--- config.mk ---
export PLATFORM = asap7
export DESIGN_NAME = mux_arb_nx1
export DESIGN_NICKNAME = d
export VERILOG_FILES = /design/src/rtl/mux_arb_pkg.sv /design/src/rtl/rr_arbiter.sv /design/src/rtl/mux_arb_nx1.sv
export SDC_FILE = /design/constraint.sdc
export NUM_CORES = 1
export LEC_CHECK = 0
export ABC_AREA = 1
export ABC_CLOCK_PERIOD_IN_PS = 520
export BUFFER_PORTS_ARGS = -buffer_cell BUFx2_ASAP7_75t_R
export CAP_MARGIN = 20
export CORE_ASPECT_RATIO = 1.5
export CORE_MARGIN = 1
export CORE_UTILIZATION = 40
export CORNER = BC
export DETAILED_ROUTE_END_ITERATION = 8
export GPL_ROUTABILITY_DRIVEN = 0
export PLACE_DENSITY = 0.67
export SLEW_MARGIN = 15
export SYNTH_ARGS = -nofsm -noshare
export SYNTH_HDL_FRONTEND = slang
export SYNTH_HIERARCHICAL = 1
export SYNTH_MINIMUM_KEEP_SIZE = 0
export SYNTH_SLANG_ARGS = --single-unit
--- constraint.sdc ---
# times in ps, capacitances in fF
create_clock -name clk -period 520 [get_ports clk]
set_input_delay 104 -clock clk [delete_from_list [all_inputs] [get_ports clk]]
set_output_delay 104 -clock clk [all_outputs]
set_load 5 [all_outputs]
--- src/rtl/mux_arb_pkg.sv ---
// Shared constants for the N:1 registered mux/arbiter: mode encodings and default sizing.
package mux_arb_pkg;

    localparam int DEF_W = 32;
    localparam int DEF_N = 8;

    localparam logic MODE_SEL = 1'b0;
    localparam logic MODE_RR  = 1'b1;

endpackage

--- src/rtl/rr_arbiter.sv ---
// Combinational round-robin pick: first requesting channel after ptr, wrapping N-1 -> 0.
module rr_arbiter
    import mux_arb_pkg::*;
#(
    parameter  int N  = DEF_N,
    localparam int SW = $clog2(N)
) (
    input  logic [N-1:0]  req,
    input  logic [SW-1:0] ptr,
    output logic          gnt_vld,
    output logic [SW-1:0] gnt_idx
);

    logic [SW:0]   w_sum      [N];
    logic [SW-1:0] w_cand_idx [N];
    logic [N-1:0]  w_cand_req;

    // Candidate gi is the channel gi+1 steps past ptr, folded back into 0..N-1.
    generate
        for (genvar gi = 0; gi < N; gi++) begin : g_cand
            assign w_sum[gi]      = {1'b0, ptr} + (SW+1)'(gi + 1);
            assign w_cand_idx[gi] = (w_sum[gi] >= (SW+1)'(N)) ? SW'(w_sum[gi] - (SW+1)'(N))
                                                              : SW'(w_sum[gi]);
            assign w_cand_req[gi] = req[w_cand_idx[gi]];
        end
    endgenerate

    always_comb begin
        gnt_vld = |w_cand_req;
        gnt_idx = w_cand_idx[0];
        for (int i = N - 1; i >= 0; i--) begin
            if (w_cand_req[i]) begin
                gnt_idx = w_cand_idx[i];
            end
        end
    end

endmodule

--- src/rtl/mux_arb_nx1.sv ---
// N:1 registered mux with direct-select or round-robin arbitration and a valid/ready output stage.
// Optional transfer counter port xfer_cnt is built when MUX_ARB_XFER_CNT_EN is defined.
module mux_arb_nx1
    import mux_arb_pkg::*;
#(
    parameter  int W  = DEF_W,
    parameter  int N  = DEF_N,
    localparam int SW = $clog2(N)
) (
    input  logic            clk,
    input  logic            reset,
    input  logic [N*W-1:0]  in_data,
    input  logic [N-1:0]    in_valid,
    output logic [N-1:0]    in_ready,
    input  logic            mode,
    input  logic [SW-1:0]   sel,
    output logic [W-1:0]    out_data,
    output logic [SW-1:0]   out_chan,
    output logic            out_valid,
    input  logic            out_ready
`ifdef MUX_ARB_XFER_CNT_EN
   ,output logic [31:0]     xfer_cnt
`endif
);

    logic [W-1:0]  r_out_data;
    logic [SW-1:0] r_out_chan;
    logic          r_out_valid;
    logic [SW-1:0] r_ptr;

    logic [W-1:0]  w_ch_data [N];
    logic          w_load_en;
    logic          w_sel_in_range;
    logic          w_sel_valid;
    logic          w_rr_vld;
    logic [SW-1:0] w_rr_idx;
    logic          w_gnt_vld;
    logic [SW-1:0] w_gnt_idx;
    logic          w_xfer;

    generate
        for (genvar gi = 0; gi < N; gi++) begin : g_unpack
            assign w_ch_data[gi] = in_data[gi*W +: W];
        end
    endgenerate

    // A full register being drained this cycle may accept the next word at once.
    assign w_load_en      = !r_out_valid || out_ready;
    assign w_sel_in_range = ({1'b0, sel} < (SW+1)'(N));
    assign w_sel_valid    = |(in_valid & (N'(1) << sel));

    rr_arbiter #(
        .N (N)
    ) u_rr_arbiter (
        .req     (in_valid),
        .ptr     (r_ptr),
        .gnt_vld (w_rr_vld),
        .gnt_idx (w_rr_idx)
    );

    always_comb begin
        if (mode == MODE_RR) begin
            w_gnt_vld = w_rr_vld;
            w_gnt_idx = w_rr_idx;
        end else begin
            w_gnt_vld = w_sel_in_range && w_sel_valid;
            w_gnt_idx = sel;
        end
    end

    assign w_xfer = w_gnt_vld && w_load_en && !reset;

    generate
        for (genvar gi = 0; gi < N; gi++) begin : g_ready
            assign in_ready[gi] = w_xfer && (w_gnt_idx == SW'(gi));
        end
    endgenerate

    always_ff @(posedge clk) begin
        if (reset) begin
            r_out_data  <= '0;
            r_out_chan  <= '0;
            r_out_valid <= 1'b0;
            r_ptr       <= SW'(N - 1);
        end else if (w_xfer) begin
            r_out_data  <= w_ch_data[w_gnt_idx];
            r_out_chan  <= w_gnt_idx;
            r_out_valid <= 1'b1;
            if (mode == MODE_RR) begin
                r_ptr <= w_gnt_idx;
            end
        end else if (out_ready) begin
            r_out_valid <= 1'b0;
        end
    end

    assign out_data  = r_out_data;
    assign out_chan  = r_out_chan;
    assign out_valid = r_out_valid;

`ifdef MUX_ARB_XFER_CNT_EN
    logic [31:0] r_xfer_cnt;

    always_ff @(posedge clk) begin
        if (reset) begin
            r_xfer_cnt <= '0;
        end else if (w_xfer) begin
            r_xfer_cnt <= r_xfer_cnt + 32'd1;
        end
    end

    assign xfer_cnt = r_xfer_cnt;
`endif

endmodule
==> metrics.yaml, run 1 <==
cts_sinks: 39
avgSynthCellArea_um2: 0.0974
worstMarginPinSlew_ps: 373
finalMaxSlewViolations: 29
rsz0062_at_grt: "false"
arrival_ps: 547
skew_ps: 3.60
layout_commonest_cell: "AOI21x1"
routed_via_density: 6.61
crit_type: "flip-flop to flip-flop"
clkLatencyLatePin_ps: 44
postCtsSetupBuffers: 0
yosys_warnings: 33
cp_max_fo: 85
grt_pass1_wl_um: 5230
holdPathEnd: "out_chan[0]"
m3_length_um: 1680
dr.pass1.iters: 2
core-area_um2: 284
ir_worst_vdd_mv: 3.44
p_leak_nw: 70.0
netlist_area_um2: 116
nets: 1719
postSynthCellCount: 1189
cts_hold_buf: 0
synth_cell_type_count: 28
synth_nets: 1460
antenna_left: 0
placementRows: 76
die_h_um: 22.8
worstHoldStart: "out_chan[0]"
violations: "slew limit"
cts.repair.resized: 0
initial_core_util: 0.408
area_delta_synth_final_pct: 19.5
max_slew_margin: -0.165
die_x_um: 15.9
grt_pass1_vias: 10422
reg2reg_depth: 21
htreeDepth: 2
outcome: "complete, but fails checks"
grt_max_degree: 86
power_uw: 985
finalHoldViolCount: 0
pwr_density_cell_nw_per_um2: 7120
grt-ovfl-total: 0
max_freq_mhz: 1970
crit_required_ps: 559
place_hpwl_um: 2670
fin_util: 0.488
cts_buffers: 5
via_count: 10563
tritoncts: "done"
setup_tns_ps: 0
drv_cap: 0
cts.path.max_buffers: 2
grt_use_total: 0.113
reg2reg_slack_ps: 11
wl_m2_um: 1100
first_iter_violations: 100
drive_above_1_share: 0.270
dieArea_um2: 363
hold_depth: 3
r2r-end: "out_data[17]"
cp-start-kind: "flip-flop"
r2r_start: "r_ptr[0]"
mostFrequentLayoutCells: "AOI21x1, INVx1, BUFx2"
drt_drc_violations_left: 0
hold_class: "flip-flop to flip-flop"
endpoint_kind: "flip-flop"
avgRoutedWirePerCell_um: 2.09
antenna_cells: 0
ys_seq_elements: 39
period_minus_slack_ps: 509
clk_pin_slew_ps: 20
setup_viol: 0
m4_length_um: 312
pin_count: 315
numPortBuffers: 314
whs_ps: 47.0
wirelength_um: 3340
cts_root_buf: "BUFx4"
fin_crit_sh: 0.978
ys_seq_area_frac: 0.0982
==> cell families (layout without fill, tap and decap cells) <==
logic type | Yosys count | count (layout) | synth area share
xor gates and xnor gates | 4 | 4 | 0.00554
and+or+nand+nor | 134 | 134 | 0.106
AOI/OAI and AO/OA | 584 | 584 | 0.583
DFF | 39 | 39 | 0.0982
buffers and inverters | 428 | 686 | 0.207
==> layout make-up <==
cell class / count / area [um^2]
fill: 1662 / 145
multi-input combinational: 722 / 80.7
timing repair buffer: 347 / 26.6
inverter: 333 / 14.8
sequential: 39 / 11.4
tap: 152 / 4.43
clock buffer: 6 / 0.583
==> routing by layer <==
metal	global-route usage	part of all wire	vias to the layer above
M7	0	0	-
M6	0	0	0
M5	0.0519	0.073	0
M4	0.0280	0.093	198
M3	0.239	0.50	610
M2	0.227	0.33	5506
M1	-	-	4249
==> where the power goes <==
| group | leakage, nW | internal [mW] | switching [mW] | total (mW) |
|---|---|---|---|---|
| combinational | 63.3 | 0.276 | 0.499 | 0.776 |
| clock | 0.424 | 0.0257 | 0.0387 | 0.0643 |
| sequential | 6.28 | 0.140 | 0.00460 | 0.145 |
| total | 70.0 | 0.442 | 0.543 | 0.985 |
==> how the worst max path moves through the flow <==
stage          slack, ps  depth (start not counted)   startpoint            to
2_1_floorplan         61                         18  in_valid[6]   in_ready[0]
3_3_place_gp          39                         20  in_valid[6]   in_ready[7]
3_5_place_dp          35                         20  in_valid[6]   in_ready[7]
4_1_cts                8                         19     r_ptr[1]   in_ready[7]
5_1_grt                6                         20     r_ptr[0]   in_ready[7]
6_report              11                         21     r_ptr[0]  out_data[17]
==> state kept, by name, summed over array words and instances, names as in the netlist <==
| signal | count |
|---|---|
| out_valid | 1 |
| out_data | 32 |
| out_chan | 3 |
| r_ptr | 3 |
==> metrics by stage <==
stage	std cells	worst slack, ps	instance area, um^2
2_1_floorplan	1189	61.5	116
3_3_place_gp	1593	38.8	138
3_5_place_dp	1593	34.9	138
4_1_cts	1599	8.19	138
5_1_grt	1599	5.66	138
6_report	1599	11.4	138
==> synth_stat cells <==
library cell,count,share of area
INVx5,1,0.00088
NAND3x1,2,0.0028
AND2x2,4,0.0030
AOI211x1,1,0.0015
NAND2x1,77,0.058
AND3x2,1,0.00088
DFFHQNx1,39,0.098
OAI21x1,190,0.19
BUFx6f,10,0.013
AOI21x1,369,0.37
BUFx5,3,0.0030
OA21x2,6,0.0053
INVx3,2,0.0013
BUFx4f,1,0.0010
NOR3x1,1,0.0014
BUFx12f,5,0.011
BUFx3,34,0.026
BUFx2,42,0.026
AND3x1,3,0.0023
AO21x1,18,0.014
NOR2x2,3,0.0038
NAND2x2,2,0.0025
INVx1,326,0.12
INVx2,4,0.0020
AND5x1,1,0.0010
NOR2x1,36,0.027
OR2x2,4,0.0030
XOR2x2,4,0.0055
==> worst max-delay path, stage by stage (launching register included) <==
cell and delay [ps]:
DFFHQNx1 38, INVx1 19, BUFx4f 28, NAND2x1 24, AO21x1 19, NAND2x1 11
NAND2x1 13, AND2x2 21, INVx1 13, NOR2x1 11, OAI21x1 9, AOI21x1 11
OAI21x1 11, NAND2x2 16, INVx1 12, NAND2x2 12, BUFx6f 30, AOI21x1 28
OAI21x1 17, AOI21x1 13, OAI21x1 14, AOI21x1 9
(Power assumes the default switching activity.)
==> run 2: changes to the inputs <==
BUFFER_PORTS_ARGS = default   (was -buffer_cell BUFx2_ASAP7_75t_R)
DONT_BUFFER_PORTS = 1   (was default)
PLACE_DENSITY = default   (was 0.67)
SLEW_MARGIN = default   (was 15)
==> metrics.yaml, run 2 (synthesis gave the netlist of run 1 again) <==
crit_top_cell: "NOR2x1"
die_x_um: 15.9  # unchanged
clk_pin_slew_ps: 18  # was 20 ps
placementRows: 76  # unchanged
crit_path_cell_trace: "INVx1, XOR2x2, NOR2x1, OAI21x1, NAND2x2, NOR2x1, NOR2x1, OAI21x1, AOI21x1, OAI21x1, NAND2x2, INVx1, NAND2x2, NAND2x1, INVx1, NAND2x1, NOR2x1"  # was INVx1, BUFx4f, NAND2x1, AO21x1, NAND2x1, NAND2x1, AND2x2, INVx1, NOR2x1, OAI21x1, AOI21x1, OAI21x1, NAND2x2, INVx1, NAND2x2, BUFx6f, AOI21x1, OAI21x1, AOI21x1, OAI21x1, AOI21x1
via_count: 9193  # was 10563
finalMaxSlewViolations: 0  # was 29
path_delay_family: "simple AND/OR/NAND/NOR gates"  # was compound AO/OA/AOI/OAI gates
dpl_worst_slack_ps: 58.0  # was 34.9 ps
dr.pass1.iters: 4  # was 2
nets: 1404  # was 1719
layout_commonest_cell: "AOI21x1"  # unchanged
fillerInstances: 1551  # was 1662
multi_input_area_um2: 80.7  # unchanged
p_leak_nw: 55.6  # was 70.0 nW
initial_core_util: 0.408  # unchanged
routed_via_density: 7.15  # was 6.61
grt_pass1_vias: 8858  # was 10422
slowest_stage: "XOR2x2"  # was DFFHQNx1
avgRoutedWirePerCell_um: 2.45  # was 2.09 um
skew_ps: 2.78  # was 3.60 ps
cp_slowest_stage_delay_ps: 51  # was 38 ps
largest_reg_flops: 32  # unchanged
fin_crit_sh: 0.964  # was 0.978
tritoncts: "done"  # unchanged
cts_hold_buf: 0  # unchanged
setup_viol: 0  # unchanged
setup_tns_ps: 0  # unchanged
rsz0062_at_grt: "false"  # unchanged
cts_sinks: 39  # unchanged
antenna_cells: 0  # unchanged
grt_use_total: 0.104  # was 0.113
mostFrequentLayoutCells: "AOI21x1, INVx1, OAI21x1"  # was AOI21x1, INVx1, BUFx2
crit_type: "flip-flop to primary output"  # was flip-flop to flip-flop
htreeDepth: 2  # unchanged
drv_cap: 0  # unchanged
arrival_ps: 397  # was 547 ps
wl_m2_um: 1010  # was 1100 um
outcome: "finished, final reports clean"  # was complete, but fails checks
worstMarginPinSlew_ps: 290  # was 373 ps
area_delta_synth_final_pct: -0.138  # was 19.5%
cts_buffers: 5  # unchanged
cts_root_buf: "BUFx4"  # unchanged
die_h_um: 22.8  # unchanged
cp-start-kind: "flip-flop"  # unchanged
max_freq_mhz: 1990  # was 1970 MHz
wirelength_um: 3150  # was 3340 um
drt_drc_violations_left: 0  # unchanged
seq_area_um2: 11.4  # unchanged
grt-ovfl-total: 0  # unchanged
pin_count: 315  # unchanged
grt_pass1_wl_um: 4750  # was 5230 um
m4_length_um: 336  # was 312 um
cp_max_fo: 10  # was 85
dieArea_um2: 363  # unchanged
drive_above_1_share: 0.0688  # was 0.270
endpoint_kind: "primary output"  # was flip-flop
first_iter_violations: 118  # was 100
max_slew_margin: 0.0944  # was -0.165
pwr_density_cell_nw_per_um2: 8010  # was 7120 nW/um^2
antenna_left: 0  # unchanged
core-area_um2: 284  # unchanged
period_minus_slack_ps: 501  # was 509 ps
place_hpwl_um: 2550  # was 2670 um
path_buf_inv: 3  # was 5
fin_ws_ps: 18.7  # was 11.4 ps
ir_worst_vdd_mv: 2.88  # was 3.44 mV
m3_length_um: 1580  # was 1680 um
cts.path.max_buffers: 2  # unchanged
finalHoldViolCount: 0  # unchanged
numPortBuffers: 0  # was 314
grt_max_degree: 68  # was 86
hold_class: "input port to flip-flop"  # was flip-flop to flip-flop
clkLatencyLatePin_ps: 44  # about the same
crit_required_ps: 416  # was 559 ps
## run 2: cell count changes in the layout (fill, tap and decap cells not counted), sizes merged
cell  delta
BUF    -313
## run 2: power by group
group	leakage [nW]	internal (mW)	switching, mW
logic	48.7	0.229	0.478
clock network	0.598	0.0347	0.0398
registers	6.28	0.140	0.00458
total	55.6	0.405	0.523
## run 2: cell type report
class / instances / area share
clock buffers: 8 / 0.00706
flip-flops and latches: 39 / 0.0983
inverters: 333 / 0.128
well taps: 152 / 0.0383
repair buffers: 32 / 0.0310
multi-input cells: 722 / 0.698
## run 2: stage by stage
step	util	hold WS (ps)	instance area (um^2)	instances	total power [mW]
2_1_floorplan	-	44.1	116	1189	0.800
3_3_place_gp	0.403	59.0	114	1275	0.840
3_5_place_dp	0.404	59.4	115	1276	0.843
6_report	0.408	57.7	116	1286	0.927
4_1_cts	0.407	55.8	115	1284	0.916
5_1_grt	0.408	54.4	116	1286	0.965
## run 2: repair_timing
item                       in CTS  in global routing
setup buffers                   0                  2
gates resized for setup         0                  3
hold endpoints to repair        0                  0
setup endpoints to repair       0                  4
## run 2: path summary, 6_finish.rpt
kind | start | endpoint | slack [ps] | cells after the start
setup / recovery | r_ptr[1] | in_ready[7] | 19 | 17
hold / removal | reset | out_data[5] | 58 | 1
setup reg to reg | r_ptr[1] | out_data[6] | 63 | 19
hold reg to reg | out_valid | out_valid | 59 | 2
## run 2: routing by layer
metal,part of all wire,up-vias,GRT usage
M7,0,-,0
M6,0,0,0
M5,0.068,2,0.0451
M4,0.11,191,0.0342
M3,0.50,562,0.217
M2,0.32,4817,0.210
M1,-,3621,-
